`src/rtl/ifetch_buffer_pkg.sv`:
```
// Shared fetch-stage constants and the prefetch entry layout.
package ifetch_buffer_pkg;

  localparam int unsigned XLEN         = 32;
  localparam int unsigned ILEN         = 32;
  localparam int unsigned IFETCH_DEPTH = 2;

  // addi x0, x0, 0
  localparam logic [ILEN-1:0] IFETCH_NOP = 32'h0000_0013;

  typedef struct packed {
    logic [XLEN-1:0] pc;
    logic [ILEN-1:0] inst;
    logic            filled;
  } ifetch_entry_t;

endpackage

```
`src/rtl/ifetch_ring.sv`:
```
// Prefetch ring: entry storage, alloc/fill/head pointers and occupancy counters.
module ifetch_ring
  import ifetch_buffer_pkg::*;
#(
  parameter int unsigned DEPTH = IFETCH_DEPTH
) (
  input  logic                    clk,
  input  logic                    rst,
  input  logic                    alloc,
  input  logic [XLEN-1:0]         alloc_pc,
  input  logic                    fill,
  input  logic [ILEN-1:0]         fill_inst,
  input  logic                    pop,
  input  logic                    flush,
  output logic                    head_valid,
  output logic [XLEN-1:0]         head_pc,
  output logic [ILEN-1:0]         head_inst,
  output logic [$clog2(DEPTH):0]  count,
  output logic [$clog2(DEPTH):0]  pending
);

  localparam int unsigned PW = $clog2(DEPTH);
  localparam int unsigned CW = PW + 1;

  ifetch_entry_t   ent [DEPTH];
  logic [PW-1:0]   alloc_ptr;
  logic [PW-1:0]   fill_ptr;
  logic [PW-1:0]   head_ptr;
  logic            pop_ok;

  assign head_valid = (count != '0) && ent[head_ptr].filled;
  assign head_pc    = ent[head_ptr].pc;
  assign head_inst  = ent[head_ptr].inst;
  assign pop_ok     = pop && head_valid;

  // pending tracks allocated-but-unfilled entries so a flush knows how many responses it orphans
  always_ff @(posedge clk or posedge rst) begin
    if (rst) begin
      for (int i = 0; i < int'(DEPTH); i++) ent[i] <= '0;
      alloc_ptr <= '0;
      fill_ptr  <= '0;
      head_ptr  <= '0;
      count     <= '0;
      pending   <= '0;
    end else if (flush) begin
      for (int i = 0; i < int'(DEPTH); i++) ent[i].filled <= 1'b0;
      alloc_ptr <= '0;
      fill_ptr  <= '0;
      head_ptr  <= '0;
      count     <= '0;
      pending   <= '0;
    end else begin
      if (alloc) begin
        ent[alloc_ptr].pc     <= alloc_pc;
        ent[alloc_ptr].filled <= 1'b0;
        alloc_ptr             <= alloc_ptr + PW'(1);
      end
      if (fill) begin
        ent[fill_ptr].inst   <= fill_inst;
        ent[fill_ptr].filled <= 1'b1;
        fill_ptr             <= fill_ptr + PW'(1);
      end
      if (pop_ok) head_ptr <= head_ptr + PW'(1);
      count   <= count + CW'(alloc) - CW'(pop_ok);
      pending <= pending + CW'(alloc) - CW'(fill);
    end
  end

endmodule

```
`src/rtl/ifetch_buffer.sv`:
```
// Instruction fetch buffer: memory request handshake, stale-response dropping, decode interface.
// Optional build macro IFETCH_PERF_EN adds perf_stall_cycles / perf_flushed counters.
module ifetch_buffer
  import ifetch_buffer_pkg::*;
#(
  parameter int unsigned     DEPTH    = IFETCH_DEPTH,
  parameter logic [ILEN-1:0] NOP_INST = IFETCH_NOP
) (
  input  logic             clk,
  input  logic             rst,
  input  logic [XLEN-1:0]  pc_addr,
  output logic             pc_advance,
  input  logic             redirect,
  output logic             imem_req_valid,
  output logic [XLEN-1:0]  imem_req_addr,
  input  logic             imem_req_ready,
  input  logic             imem_rsp_valid,
  input  logic [ILEN-1:0]  imem_rsp_data,
  output logic             id_valid,
  output logic [XLEN-1:0]  id_pc,
  output logic [ILEN-1:0]  id_inst,
  input  logic             id_ready
`ifdef IFETCH_PERF_EN
  ,
  output logic [31:0]      perf_stall_cycles,
  output logic [31:0]      perf_flushed
`endif
);

  localparam int unsigned CW = $clog2(DEPTH) + 1;

  logic [CW-1:0]   count;
  logic [CW-1:0]   pending;
  logic [CW-1:0]   drop_cnt;
  logic [CW-1:0]   drop_nxt;
  logic [CW:0]     occupancy;
  logic            handshake;
  logic            rsp_drop;
  logic            rsp_fill;
  logic            head_valid;
  logic [XLEN-1:0] head_pc;
  logic [ILEN-1:0] head_inst;

  // Request gating and response steering
  always_comb begin
    occupancy      = (CW+1)'(count) + (CW+1)'(drop_cnt);
    imem_req_valid = !rst && !redirect && (occupancy < (CW+1)'(DEPTH));
    imem_req_addr  = pc_addr;
    handshake      = imem_req_valid && imem_req_ready;
    pc_advance     = handshake;
    rsp_drop       = imem_rsp_valid && (drop_cnt != '0);
    rsp_fill       = imem_rsp_valid && (drop_cnt == '0) && !redirect;
    drop_nxt       = drop_cnt;
    if (redirect)
      drop_nxt = drop_cnt + pending - CW'(imem_rsp_valid);
    else if (rsp_drop)
      drop_nxt = drop_cnt - CW'(1);
  end

  always_ff @(posedge clk or posedge rst) begin
    if (rst) drop_cnt <= '0;
    else     drop_cnt <= drop_nxt;
  end

  ifetch_ring #(.DEPTH(DEPTH)) u_ring (
    .clk        (clk),
    .rst        (rst),
    .alloc      (handshake),
    .alloc_pc   (pc_addr),
    .fill       (rsp_fill),
    .fill_inst  (imem_rsp_data),
    .pop        (id_ready),
    .flush      (redirect),
    .head_valid (head_valid),
    .head_pc    (head_pc),
    .head_inst  (head_inst),
    .count      (count),
    .pending    (pending)
  );

  assign id_valid = head_valid;
  assign id_pc    = head_pc;
  assign id_inst  = head_valid ? head_inst : NOP_INST;

  // A response must always have an owner: either a stale slot or an unfilled entry
  rsp_has_owner: assert property (@(posedge clk) disable iff (rst)
    imem_rsp_valid |-> ((drop_cnt != '0) || (pending != '0)));

`ifdef IFETCH_PERF_EN
  logic          rsp_stale;
  logic [CW:0]   flush_inc;
  logic [32:0]   flush_sum;

  // Filled entries are counted at the flush; unfilled ones when their stale response is dropped
  always_comb begin
    rsp_stale = imem_rsp_valid && ((drop_cnt != '0) || redirect);
    flush_inc = (CW+1)'(rsp_stale);
    if (redirect) flush_inc = flush_inc + (CW+1)'(count - pending);
    flush_sum = {1'b0, perf_flushed} + 33'(flush_inc);
  end

  always_ff @(posedge clk or posedge rst) begin
    if (rst) begin
      perf_stall_cycles <= '0;
      perf_flushed      <= '0;
    end else begin
      if (!id_valid && !redirect && (perf_stall_cycles != 32'hFFFF_FFFF))
        perf_stall_cycles <= perf_stall_cycles + 32'd1;
      perf_flushed <= flush_sum[32] ? 32'hFFFF_FFFF : flush_sum[31:0];
    end
  end
`endif

endmodule

```
`config.mk`:
```
export PLATFORM = ihp-sg13g2
export DESIGN_NAME = ifetch_buffer
export DESIGN_NICKNAME = d
export VERILOG_FILES = /design/src/rtl/ifetch_buffer_pkg.sv /design/src/rtl/ifetch_ring.sv /design/src/rtl/ifetch_buffer.sv
export SDC_FILE = /design/constraint.sdc
export NUM_CORES = 1
export LEC_CHECK = 0
export ABC_CLOCK_PERIOD_IN_PS = 8020
export BUFFER_PORTS_ARGS = -buffer_cell sg13g2_buf_2
export CAP_MARGIN = 5
export CELL_PAD_IN_SITES_DETAIL_PLACEMENT = 0
export CELL_PAD_IN_SITES_GLOBAL_PLACEMENT = 1
export CORE_MARGIN = 20
export CORE_UTILIZATION = 48
export CTS_BUF_LIST = sg13g2_buf_16
export DETAILED_ROUTE_END_ITERATION = 12
export GPL_TIMING_DRIVEN = 0
export PLACE_DENSITY = 0.84
export SETUP_SLACK_MARGIN = 0.1
export SLEW_MARGIN = 15
export SYNTH_ARGS = -nofsm -noshare
export SYNTH_HDL_FRONTEND = slang
export SYNTH_SLANG_ARGS = --single-unit
export TNS_END_PERCENT = 10
```
`constraint.sdc`:
```
create_clock -name clk -period 8.02 [get_ports clk]
set_clock_uncertainty 0.15 [all_clocks]
set_input_delay 2.406 -clock clk [delete_from_list [all_inputs] [get_ports clk]]
set_output_delay 2.406 -clock clk [all_outputs]
set_load 0.02 [all_outputs]
```
# Yosys cells after proc, flatten, opt, wreduce, memory -nomap -nowiden
# Cells that the tools add are included.
[totals]
register_bits = 139
latch_bits = 0
ramBits = 0
romBits = 0
in_bits = 70
mem_count = 0
[op_classes]
addsub = 11
multipliers = 0
div_mod_pow = 0
magnitude_cmp = 6
eq_ne = 0
n_shift = 0
n_mux = 31
bitwise = 3
n_reduce_logical = 19
[ops]
columns = ["cell", "n"]
rows = [
  ["$bwmux 130", 4],
  ["$mux 130", 3],
  ["$demux 65 s1", 4],
  ["$mux 65", 4],
  ["$mux 33", 1],
  ["$mux 32", 1],
  ["$reduce_bool 2->1", 6],
  ["$logic_and 1x1->1", 10],
  ["$mux 1", 10],
  ["$mux 2", 4],
  ["$ge 2x2->1 const B", 3],
  ["$not 1->2", 3],
  ["$sub 2x1->2", 3],
  ["$add 2x1->2", 2],
  ["$lt 2x1->1 const B", 2],
  ["$add 1x1->1 const B", 3],
  ["$add 2x2->3", 1],
  ["$lt 3x2->1 const B", 1],
  ["$add 2x2->2", 1],
  ["$logic_not 1->1", 2],
  ["$logic_not 2->1", 1],
  ["$sub 2x1->2 const B", 1],
]

# Logic depth before layout (Yosys ltp)
# Gate-level depths: netlist of the first run.
[logic_depth]
word_depth = 13
depth_mapped = 7
mapped_depth_nobuf = 5

# Modules after synthesis
# Synthesis of the first run repeated with hierarchy kept, for this count alone.
[hier_totals]
cells_unflattened = 503
hier_area_um2 = 12100.2
[by_module_without_submodules]
columns = ["mod", "n_inst", "cells_per_inst", "area_each_um2"]
rows = [
  ["ifetch_ring", 1, 398, 11075.1],
  ["ifetch_buffer", 1, 105, 1025.1],
]

# Worst setup path after synthesis of the first run
# No wires, ideal clock.
[synth_timing]
kind = "input-to-output"
start = "in redirect"
end = "out pc_advance"
t_arrival_ns = 2.983
setup_slack_ns = 2.481
cell_stages = 5
path_cell_list = "buf_8 -> nor4_2 -> nand3_1 -> buf_2 -> inv_1"
[synth_via]
elab_chain_cells = 4
[synth_rtl]
columns = ["element", "line_no", "rtl"]
rows = [
  ["from (decl)", "ifetch_buffer.sv:13", "input logic redirect,"],
  ["$logic_not 1->1", "ifetch_buffer.sv:47", "imem_req_valid = !rst && !redirect && (occupancy < (CW+1)'(DEPTH));"],
  ["$logic_and 1x1->1 (2 in a row)", "ifetch_buffer.sv:47", ""],
  ["$logic_and 1x1->1", "ifetch_buffer.sv:49", "handshake = imem_req_valid && imem_req_ready;"],
  ["to (decl)", "ifetch_buffer.sv:12", "output logic pc_advance,"],
]
# Every way passes these cells.

# Final worst setup path of the first run
# Ends and elaborated chain as after synthesis.

==> reports/qor.txt, run 1 <==
Insertion delay to the later sink of the worst-skew pair: 0.28 ns
Leakage: 629 nW
Dominant synthesized flop cell: dfrbpq_1
Boundary Pins: 169
Hold Fails Final Rpt: 0
Clk pin slew, worst setup/hold paths: 0.02 ns
Die X: 197 um
Cts hold-fix bufs: 0
Switching pwr: 0.000625 W
# Taps: 0
Post-Syn Area per Cell: 22.3 um^2
GRT Overall Usage: 8.77%
CP startpoint: redirect
First-pass GRT wire length: 38.5 mm
Post-cts resize count: 0
Int Power: 0.00254 W
Peak VDD IR: 2010 uV
Maximum fanout along the worst path: 8
Clk sinks: 139
WP data required: 5.46 ns
Startpoint Class: input pin
Area Overhead vs Synth: 35.1%
Max-fanout violation count: 1
Power Density: 197 nW/um^2
CTS tree: built
Sw Share: 19.8%
Failing checks: fanout limit
Final setup viols: 0
R2R Setup Slk: 6.33 ns
Setup TNS: 0 ns
Initial DRC count: 195
Fill cells: 1074
Core area: 23700 um^2
Antenna Nets Post-Route: 0
RD Place Congestion: 0.564
Clock Tree Buf Depth: 3
Max Freq: 175 MHz
Largest net degree at the start of global routing: 17
RR Startpoint: drop_cnt[1]
Sequential cell fraction of total power: 45.2%
Post-Route WL: 25.5 mm
Mapped cell area: 11900 um^2
Initial antenna violation count: 0
Pre-antenna DRT Iters: 4
Die height: 197 um
Max-cap violations: 0
Slew headroom: 88.0%
Worst setup EP type: primary output
Post-DR wirelength/cell: 31.4 um
Via count: 4648
Fin crit share: 71.1%
Arrival time worst endpoint: 3.15 ns
GR Overflow Total: 0
Yosys cell types: 28
Outcome: complete, but fails checks
Die ar.: 38900 um^2
Max-slew violations: 0
Post-synthesis sequential area ratio: 57.3%
Post-DR vias/cell: 5.73
DRC errors left: 0
HP Class: flop to flop
Number of global-route vias before repair: 5188
Initial Util: 50.1%
Gate power share: 17.3%
Syn Nets: 603
H-tree depth: 5
Post-detail-place hpwl: 19.6 mm
Share of cells above drive strength 1: 29.5%
Nets@finish: 872
Synth warnings: 1
Flops & latches, synth: 139
CTS root buf: buf_16
Total CTS buffers: 49
Antenna fix cells: 0
Min-Delay Startpoint: u_ring.ent[0]
Tightest Pin Transition: 0.301 ns
Min cycle time layout: 5.70 ns
Port-buffer cells: 166
RSZ-0062 raised after global routing: no
Clock group share of total power: 37.5%
Mapped Cells: 533
Kind of critical path: input pin to primary output
DP Area: 13800 um^2
Cell row count: 40
Post-CTS setup buffers: 0
Final Cell Area: 16100 um^2
## synthesized netlist by cell type, types with 6 or more instances
master	number	share of area, %
nor2b_1	32	2.4
mux2_1	165	25
o21ai_1	10	0.76
a21oi_1	33	2.5
nand2_1	8	0.49
dfrbpq_1	139	57
buf_1	46	2.8
nor2_1	36	2.2
inv_1	6	0.27
nand2b_1	9	0.69
buf_8	7	1.4
buf_2	13	0.99
## sequential cells by signal (all words and copies together) (netlist names)
signal / count
u_ring.count: 2
u_ring.head_ptr: 1
u_ring.fill_ptr: 1
u_ring.ent: 130
u_ring.pending: 2
drop_cnt: 2
u_ring.alloc_ptr: 1
## worst max-delay path, cell delays in order
cell and delay (ns):
buf_8 0.07, nor4_2 0.24, nand3_1 0.12, buf_2 0.12, inv_1 0.07, buf_2 0.11
## power by group through the flow
| stage | registers [W] | clock network [W] | logic [W] |
|---|---|---|---|
| 6_report | 0.00143 | 0.00119 | 0.000546 |
| 5_1_grt | 0.00145 | 0.00123 | 0.000593 |
| 4_1_cts | 0.00143 | 0.00119 | 0.000552 |
| 3_5_place_dp | 0.00143 | 0 | 0.000545 |
| 3_3_place_gp | 0.00143 | 0 | 0.000524 |
| 2_1_floorplan | 0.00141 | 0 | 0.000395 |
## layout by cell type, fill, tap and decap left out, types with 3 or more instances in the layout
| master | count |
|---|---|
| nor2_1 | 36 |
| mux2_1 | 165 |
| buf_2 | 179 |
| nor3_1 | 3 |
| nor2b_1 | 32 |
| buf_8 | 7 |
| a21oi_1 | 33 |
| buf_4 | 3 |
| nand2_1 | 8 |
| nand2b_1 | 9 |
| dfrbpq_1 | 139 |
| buf_1 | 98 |
| o21ai_1 | 10 |
| nand3_1 | 3 |
| inv_1 | 17 |
| buf_16 | 49 |
| xnor2_1 | 3 |
| nand4_1 | 3 |
## stage by stage
step	util (%)	hold slack (ns)	total power, W	instances	setup WS, ns
CTS	67.6	0.147	0.00318	811	2.31
global route	67.6	0.160	0.00327	811	2.23
global placement	56.4	0.138	0.00196	699	2.06
floorplan	-	0.126	0.00180	533	2.48
finish	67.6	0.148	0.00316	811	2.32
detailed placement	58.0	0.139	0.00198	751	2.31
## final timing paths
| check | end | cells after the start |
|---|---|---|
| hold reg to reg | u_ring.ent[0] | 2 |
| max in group asynchronous | u_ring.ent[4] | 6 |
| setup reg to reg | u_ring.ent[75] | 8 |
| setup / recovery | pc_advance | 6 |
| hold / removal | u_ring.ent[0] | 2 |
| min in group asynchronous | u_ring.ent[94] | 4 |
## cells by family (layout without fill, tap and decap cells)
family	Yosys count	in the layout	synth area share [%]
compound gates	46	46	3.60
mux	165	165	25.2
xor+xnor	4	4	0.489
simple gates	104	104	7.59
flops	139	139	57.3
buf+inv	75	353	5.83
## per-layer routing
layer / vias up / global-route usage (%) / routed length [um]
Metal1: 2470 / - / -
Metal2: 2141 / 21.7 / 13700
Metal3: 37 / 14.2 / 11600
Metal4: 0 / 0 / 200
Metal5: - / 0 / 0
## final cells by class
class	instances	area, um^2	share of cell area, %
clock buffers	49	2220	13.8
plain buffers	69	660	4.11
inverters	6	32.7	0.203
multi-input cells	319	4380	27.3
clock inverters	11	59.9	0.373
flip-flops and latches	139	6810	42.4
repair buffers	218	1880	11.7
Note: power is estimated with default switching activity, not from simulation.
==> run 2: changes to the inputs <==
--- a/config.mk
+++ b/config.mk
@@ -5,17 +5,17 @@
 export SDC_FILE = /design/constraint.sdc
 export NUM_CORES = 1
 export LEC_CHECK = 0
-export ABC_CLOCK_PERIOD_IN_PS = 8020
+export ABC_CLOCK_PERIOD_IN_PS = 4600
 export BUFFER_PORTS_ARGS = -buffer_cell sg13g2_buf_2
 export CAP_MARGIN = 5
 export CELL_PAD_IN_SITES_DETAIL_PLACEMENT = 0
 export CELL_PAD_IN_SITES_GLOBAL_PLACEMENT = 1
 export CORE_MARGIN = 20
-export CORE_UTILIZATION = 48
+export CORE_UTILIZATION = 40
 export CTS_BUF_LIST = sg13g2_buf_16
 export DETAILED_ROUTE_END_ITERATION = 12
 export GPL_TIMING_DRIVEN = 0
-export PLACE_DENSITY = 0.84
+export PLACE_DENSITY = 0.74
 export SETUP_SLACK_MARGIN = 0.1
 export SLEW_MARGIN = 15
 export SYNTH_ARGS = -nofsm -noshare
==> constraint.sdc (replaced) <==
create_clock -name clk -period 4.6 [get_ports clk]
set_clock_uncertainty 0.15 [all_clocks]
set_input_delay 1.38 -clock clk [delete_from_list [all_inputs] [get_ports clk]]
set_output_delay 1.38 -clock clk [all_outputs]
set_load 0.02 [all_outputs]
==> run 2 against run 1 <==
  * The run still ends with fanout limit unresolved
  * First-iteration DRC count down 34%
  * Wire length up 2.1%
  * Total power up 74%
  * Sequential cell count unchanged
==> reports/qor.txt, run 2 (synthesized netlist as in run 1, its figures left out) <==
Min cycle time layout: 3.65 ns
GR Overflow Total: 0 (unchanged)
RD Place Congestion: 0.564 (about the same)
Pwr Total: 0.00551 W (was 0.00316 W)
# Taps: 0 (unchanged)
Leakage: 929 nW (was 629 nW)
Metal4 wire length: 117 um (was 200 um)
Antenna fix cells: 0 (unchanged)
Max FFs per register: 130 (unchanged)
Post-CTS setup buffers: 0 (unchanged)
Share of cells above drive strength 1: 29.5% (about the same)
Initial DRC count: 128 (was 195)
Clock Tree Buf Depth: 3 (unchanged)
R2R Setup Slk: 2.84 ns (was 6.33 ns)
Hold Fails Final Rpt: 0 (unchanged)
Clk pin slew, worst setup/hold paths: 0.02 ns (about the same)
Initial Util: 41.6% (was 50.1%)
R2R depth: 8 (unchanged)
Max-slew violations: 0 (unchanged)
Die X: 212 um (was 197 um)
Number of global-route vias before repair: 5320 (was 5188)
Total CTS buffers: 49 (unchanged)
Hold depth: 2 (unchanged)
Post-DR vias/cell: 5.86 (was 5.73)
Antenna Nets Post-Route: 0 (unchanged)
Pre-antenna DRT Iters: 4 (unchanged)
Placed cells: 750 (was 751)
Fin crit share: 79.4%
HP Class: flop to flop (unchanged)
Area Overhead vs Synth: 35.0% (was 35.1%)
Hold WS: 0.146 ns (was 0.148 ns)
Final setup viols: 0 (unchanged)
Boundary Pins: 169 (unchanged)
Max-cap violations: 0 (unchanged)
CTS tree: built (unchanged)
Maximum fanout along the worst path: 8 (unchanged)
Arrival time worst endpoint: 2.12 ns (was 3.15 ns)
GRT Overall Usage: 7.76% (was 8.77%)
Die height: 212 um (was 197 um)
Setup TNS: 0 ns (unchanged)
First-pass GRT wire length: 39.4 mm (was 38.5 mm)
Post-detail-place hpwl: 19.9 mm (was 19.6 mm)
Crit-path slowest cell: nor4_2 (unchanged)
Post-DR wirelength/cell: 32.1 um (was 31.4 um)
Startpoint Class: input pin (unchanged)
Most frequent cells in the layout: buf_2, mux2_1, dfrbpq_1, buf_1, buf_16 (unchanged)
Tightest Pin Transition: 0.298 ns (was 0.301 ns)
Max-fanout violation count: 1 (unchanged)
CP most frequent cell: buf_2 (unchanged)
Insertion delay to the later sink of the worst-skew pair: 0.28 ns (about the same)
Clk sinks: 139 (unchanged)
Slew headroom: 88.1% (was 88.0%)
Nets@finish: 871 (was 872)
Routed wl Metal3: 12.3 mm (was 11.6 mm)
Stages on the worst setup path: 6 (unchanged)
Worst path buffer plus inverter count: 4 (unchanged)
Die ar.: 45100 um^2 (was 38900 um^2)
Top reg by flops: u_ring.ent (unchanged)
Post-Route WL: 26.0 mm (was 25.5 mm)
H-tree depth: 5 (unchanged)
Max Freq: 274 MHz
Slowest stage delay, CP: 0.24 ns (about the same)
Failing checks: fanout limit (unchanged)
Leading cell type in the layout, fill and taps excluded: buf_2 (unchanged)
DRC errors left: 0 (unchanged)
Cell row count: 44 (was 40)
Kind of critical path: input pin to primary output (unchanged)
Port-buffer cells: 166 (unchanged)
Crit path max-delay family: buffers and inverters (unchanged)
Power Density: 344 nW/um^2 (was 197 nW/um^2)
RSZ-0062 raised after global routing: no (unchanged)
Non-Filler Instances: 810 (was 811)
Metal2 wire length: 13.5 mm (was 13.7 mm)
Peak VDD IR: 5250 uV (was 2010 uV)
Largest net degree at the start of global routing: 17 (unchanged)
Via count: 4747 (was 4648)
Final core occ: 56.1% (was 67.6%)
Post-cts resize count: 0 (unchanged)
WP data required: 3.07 ns (was 5.46 ns)
CTS root buf: buf_16 (unchanged)
Cells along the critical path: buf_8 -> nor4_2 -> nand3_1 -> buf_2 -> inv_1 -> buf_2 (unchanged)
Outcome: complete, but fails checks (unchanged)
Initial antenna violation count: 0 (unchanged)
Worst setup EP type: primary output (unchanged)
Cts hold-fix bufs: 0 (unchanged)
Core area: 28600 um^2 (was 23700 um^2)
[run 2: changes by cell type in the layout (fill, tap and decap cells not counted)]
cell / before / now
buf_1: 98 / 97
[run 2: layout make-up]
cell class / instances / area [um^2]
flip-flops and latches: 139 / 6810
plain buffers: 69 / 660
clock buffers: 49 / 2220
fillers: 1471 / 12500
clock inverters: 11 / 59.9
inverters: 6 / 32.7
multi-input cells: 319 / 4380
repair buffers: 217 / 1880
[run 2: report_power, final]
group          switching [W]  internal [W]
logic               0.000402      0.000548
clock network       0.000524       0.00155
registers           0.000161       0.00233
[run 2: worst paths after layout]
check,endpoint,start
min in group asynchronous,u_ring.ent[91],rst
hold / removal,u_ring.ent[0],u_ring.ent[0]
setup reg to reg,u_ring.ent[113],drop_cnt[1]
max in group asynchronous,u_ring.ent[66],rst
setup / recovery,pc_advance,redirect
hold reg to reg,u_ring.ent[0],u_ring.ent[0]
[run 2: tightest hold or removal path, cell delays in order (launching register included)]
cell and delay, ns:
dfrbpq_1 0.17, nand3b_1 0.05, nand2_1 0.05
[run 2: per-layer routing]
metal | share of wire [%] | global-route usage, % | vias to the layer above
Metal5 | 0.096 | 0 | -
Metal4 | 0.45 | 0 | 3
Metal3 | 47 | 13.3 | 26
Metal2 | 52 | 18.3 | 2251
Metal1 | - | - | 2467
[run 2: metrics by stage]
step | setup WS (ns) | area, um^2
6_report | 0.947 | 16000
5_1_grt | 0.845 | 16000
4_1_cts | 0.945 | 16000
3_5_place_dp | 0.962 | 13800
3_3_place_gp | -0.419 | 13400
2_1_floorplan | 0.490 | 11900
==> run 3: changes to the inputs <==
--- a/config.mk
+++ b/config.mk
@@ -5,17 +5,17 @@
 export SDC_FILE = /design/constraint.sdc
 export NUM_CORES = 1
 export LEC_CHECK = 0
-export ABC_CLOCK_PERIOD_IN_PS = 4600
+export ABC_CLOCK_PERIOD_IN_PS = 3600
 export BUFFER_PORTS_ARGS = -buffer_cell sg13g2_buf_2
 export CAP_MARGIN = 5
 export CELL_PAD_IN_SITES_DETAIL_PLACEMENT = 0
 export CELL_PAD_IN_SITES_GLOBAL_PLACEMENT = 1
 export CORE_MARGIN = 20
-export CORE_UTILIZATION = 40
+export CORE_UTILIZATION = 45
 export CTS_BUF_LIST = sg13g2_buf_16
 export DETAILED_ROUTE_END_ITERATION = 12
 export GPL_TIMING_DRIVEN = 0
-export PLACE_DENSITY = 0.74
+export PLACE_DENSITY = 0.8
 export SETUP_SLACK_MARGIN = 0.1
 export SLEW_MARGIN = 15
 export SYNTH_ARGS = -nofsm -noshare
==> constraint.sdc (replaced) <==
create_clock -name clk -period 3.6 [get_ports clk]
set_clock_uncertainty 0.15 [all_clocks]
set_input_delay 1.08 -clock clk [delete_from_list [all_inputs] [get_ports clk]]
set_output_delay 1.08 -clock clk [all_outputs]
set_load 0.02 [all_outputs]
==> run 3 against run 2 <==
  * The flow still finishes with violations (fanout limit)
  * Design area hardly changed
  * Hold slack better by 0.012 ns
  * Core utilization is 6.2 points higher
  * Die area is 9.1% lower
  * Combinational power is 29% higher
  * Sequential share of layout area hardly changed
  * Clock power is 28% higher
  * Critical path type unchanged
  * Critical endpoint unchanged
  * Highest routed layer is now Metal4
==> reports/qor.txt, run 3 (synthesized netlist as in run 1, its figures left out) <==
Largest net degree at the start of global routing: 17 (unchanged)
# Taps: 0 (unchanged)
Initial Util: 46.1% (was 41.6%)
Placed cells: 751 (was 750)
Failing checks: fanout limit (unchanged)
HP Class: flop to flop (unchanged)
H-tree depth: 5 (unchanged)
Boundary Pins: 169 (unchanged)
Clock Tree Buf Depth: 3 (unchanged)
Initial DRC count: 134 (was 128)
Min cycle time layout: 3.06 ns
Max-slew violations: 0 (unchanged)
GRT Metal3 Usage: 14.4% (was 13.3%)
Routed wl Metal3: 12.2 mm (was 12.3 mm)
Startpoint Class: input pin (unchanged)
Antenna fix cells: 0 (unchanged)
Crit Reg-Reg Endpoint: u_ring.ent[108] (was u_ring.ent[113])
Post-DR wirelength/cell: 31.9 um (was 32.1 um)
GR Overflow Total: 0 (unchanged)
Most frequent cells in the layout: buf_2, mux2_1, dfrbpq_1, buf_1, buf_16 (unchanged)
Die height: 203 um (was 212 um)
Final setup viols: 0 (unchanged)
Int Power: 0.00565 W (was 0.00442 W)
Cell row count: 42 (was 44)
Outcome: complete, but fails checks (unchanged)
Sequential cell fraction of total power: 45.1% (was 45.2%)
Clock group share of total power: 37.6% (about the same)
Clk sinks: 139 (unchanged)
First-pass GRT wire length: 39.3 mm (was 39.4 mm)
RSZ-0062 raised after global routing: no (unchanged)
Pwr Total: 0.00705 W (was 0.00551 W)
Core area: 25800 um^2 (was 28600 um^2)
Top reg by flops: u_ring.ent (unchanged)
Sw Share: 19.8% (was 19.7%)
CTS tree: built (unchanged)
Area Overhead vs Synth: 35.1% (was 35.0%)
Max FFs per register: 130 (unchanged)
Fin crit share: 84.9%
Max Freq: 327 MHz
Metal4 wire length: 178 um (was 117 um)
Post-DR vias/cell: 5.83 (was 5.86)
Antenna Nets Post-Route: 0 (unchanged)
Total CTS buffers: 49 (unchanged)
Post-detail-place hpwl: 19.7 mm (was 19.9 mm)
RR Startpoint: drop_cnt[1] (unchanged)
Leading cell type in the layout, fill and taps excluded: buf_2 (unchanged)
Non-Filler Instances: 811 (was 810)
Insertion delay to the later sink of the worst-skew pair: 0.28 ns (about the same)
Busiest layer in global routing: Metal2 (unchanged)
R2R Setup Slk: 1.87 ns (was 2.84 ns)
Port-buffer cells: 166 (unchanged)
Tightest Pin Transition: 0.302 ns (was 0.298 ns)
Kind of critical path: input pin to primary output (unchanged)
Final Cell Area: 16100 um^2 (was 16000 um^2)
CTS root buf: buf_16 (unchanged)
Number of global-route vias before repair: 5292 (was 5320)
Worst setup EP type: primary output (unchanged)
Pre-antenna DRT Iters: 4 (unchanged)
Cts hold-fix bufs: 0 (unchanged)
Maximum fanout along the worst path: 5 (was 8)
Cells along the critical path: buf_2 -> nor4_2 -> nand3_1 -> buf_2 -> inv_1 -> buf_2 (was buf_8 -> nor4_2 -> nand3_1 -> buf_2 -> inv_1 -> buf_2)
Max-fanout violation count: 1 (unchanged)
Min-Delay Startpoint: u_ring.alloc_ptr (was u_ring.ent[0])
Post-cts resize count: 0 (unchanged)
Power Density: 439 nW/um^2 (was 344 nW/um^2)
Initial antenna violation count: 0 (unchanged)
Slowest stage delay, CP: 0.23 ns (was 0.24 ns)
R2R depth: 8 (unchanged)
Metal4 GRT Util: 0% (unchanged)
Post-CTS setup buffers: 0 (unchanged)
Hold Fails Final Rpt: 0 (unchanged)
Switching pwr: 0.00140 W (was 0.00109 W)
Arrival time worst endpoint: 1.83 ns (was 2.12 ns)
Post-Route WL: 25.8 mm (was 26.0 mm)
Crit-path slowest cell: nor4_2 (unchanged)
DP Area: 13800 um^2 (about the same)
Die X: 203 um (was 212 um)
Via count: 4727 (was 4747)
CP most frequent cell: buf_2 (unchanged)
Gate power share: 17.4% (was 17.2%)
WP data required: 2.37 ns (was 3.07 ns)
RD Place Congestion: 0.614 (was 0.564)
Die ar.: 41000 um^2 (was 45100 um^2)
Fill cells: 1250 (was 1471)
GRT Metal2 Usage: 20.1% (was 18.3%)
Metal2 wire length: 13.4 mm (was 13.5 mm)
Clk pin slew, worst setup/hold paths: 0.02 ns (about the same)
DRC errors left: 0 (unchanged)
Slew headroom: 88.0% (was 88.1%)
Leakage: 752 nW (was 929 nW)
Max-cap violations: 0 (unchanged)
Share of cells above drive strength 1: 29.6% (was 29.5%)
Setup TNS: 0 ns (unchanged)
Nets@finish: 872 (was 871)
WHS Endpoint: u_ring.alloc_ptr (was u_ring.ent[0])
GRT Overall Usage: 8.47% (was 7.76%)
Peak VDD IR: 3530 uV (was 5250 uV)
Hold depth: 2 (unchanged)
Hold WS: 0.158 ns (was 0.146 ns)
## run 3: changes by cell type in the layout (fill, tap and decap cells not counted), sizes merged
cell / change
buf: +1
## run 3: cell type report
class | instances | area, um^2 | share of cell area (%)
flip-flops and latches | 139 | 6810 | 42.4
repair buffers | 218 | 1880 | 11.7
inverters | 6 | 34.5 | 0.215
clock inverters | 11 | 59.9 | 0.373
clock buffers | 49 | 2220 | 13.8
multi-input cells | 319 | 4380 | 27.3
plain buffers | 69 | 660 | 4.11
## run 3: power groups by stage
stage	clock network [W]	logic, W	registers [W]
after floorplan	0	0.000880	0.00312
final	0.00265	0.00123	0.00318
after global placement	0	0.00117	0.00317
after detailed placement	0	0.00122	0.00319
after global routing	0.00275	0.00133	0.00323
after CTS	0.00267	0.00124	0.00318
## run 3: stage by stage
stage               utilization (%)  setup slack (ns)
finish                         62.3             0.544
global route                   62.3             0.373
CTS                            62.3             0.512
detailed placement             53.5             0.542
global placement               52.0             0.449
floorplan                         -             0.713
## run 3: layer usage
layer / part of all wire, % / vias up
Metal1: - / 2470
Metal2: 52 / 2227
Metal3: 47 / 30
Metal4: 0.69 / 0
Metal5: 0 / -
## run 3: worst max-delay path by stage
stage / to / depth (start not counted) / slack (ns) / startpoint
after floorplan: pc_advance / 5 / 0.71 / redirect
after global placement: u_ring.ent[47] / 2 / 0.45 / rst
after detailed placement: pc_advance / 6 / 0.54 / rst
after CTS: id_inst[29] / 9 / 0.51 / u_ring.head_ptr
after global routing: id_inst[30] / 9 / 0.37 / u_ring.head_ptr
final: pc_advance / 6 / 0.54 / rst
## run 3: worst max-delay path, delay by kind of cell
| kind | cells | cell delay, ns |
|---|---|---|
| simple gates | 2 | 0.36 |
| buf+inv | 4 | 0.38 |
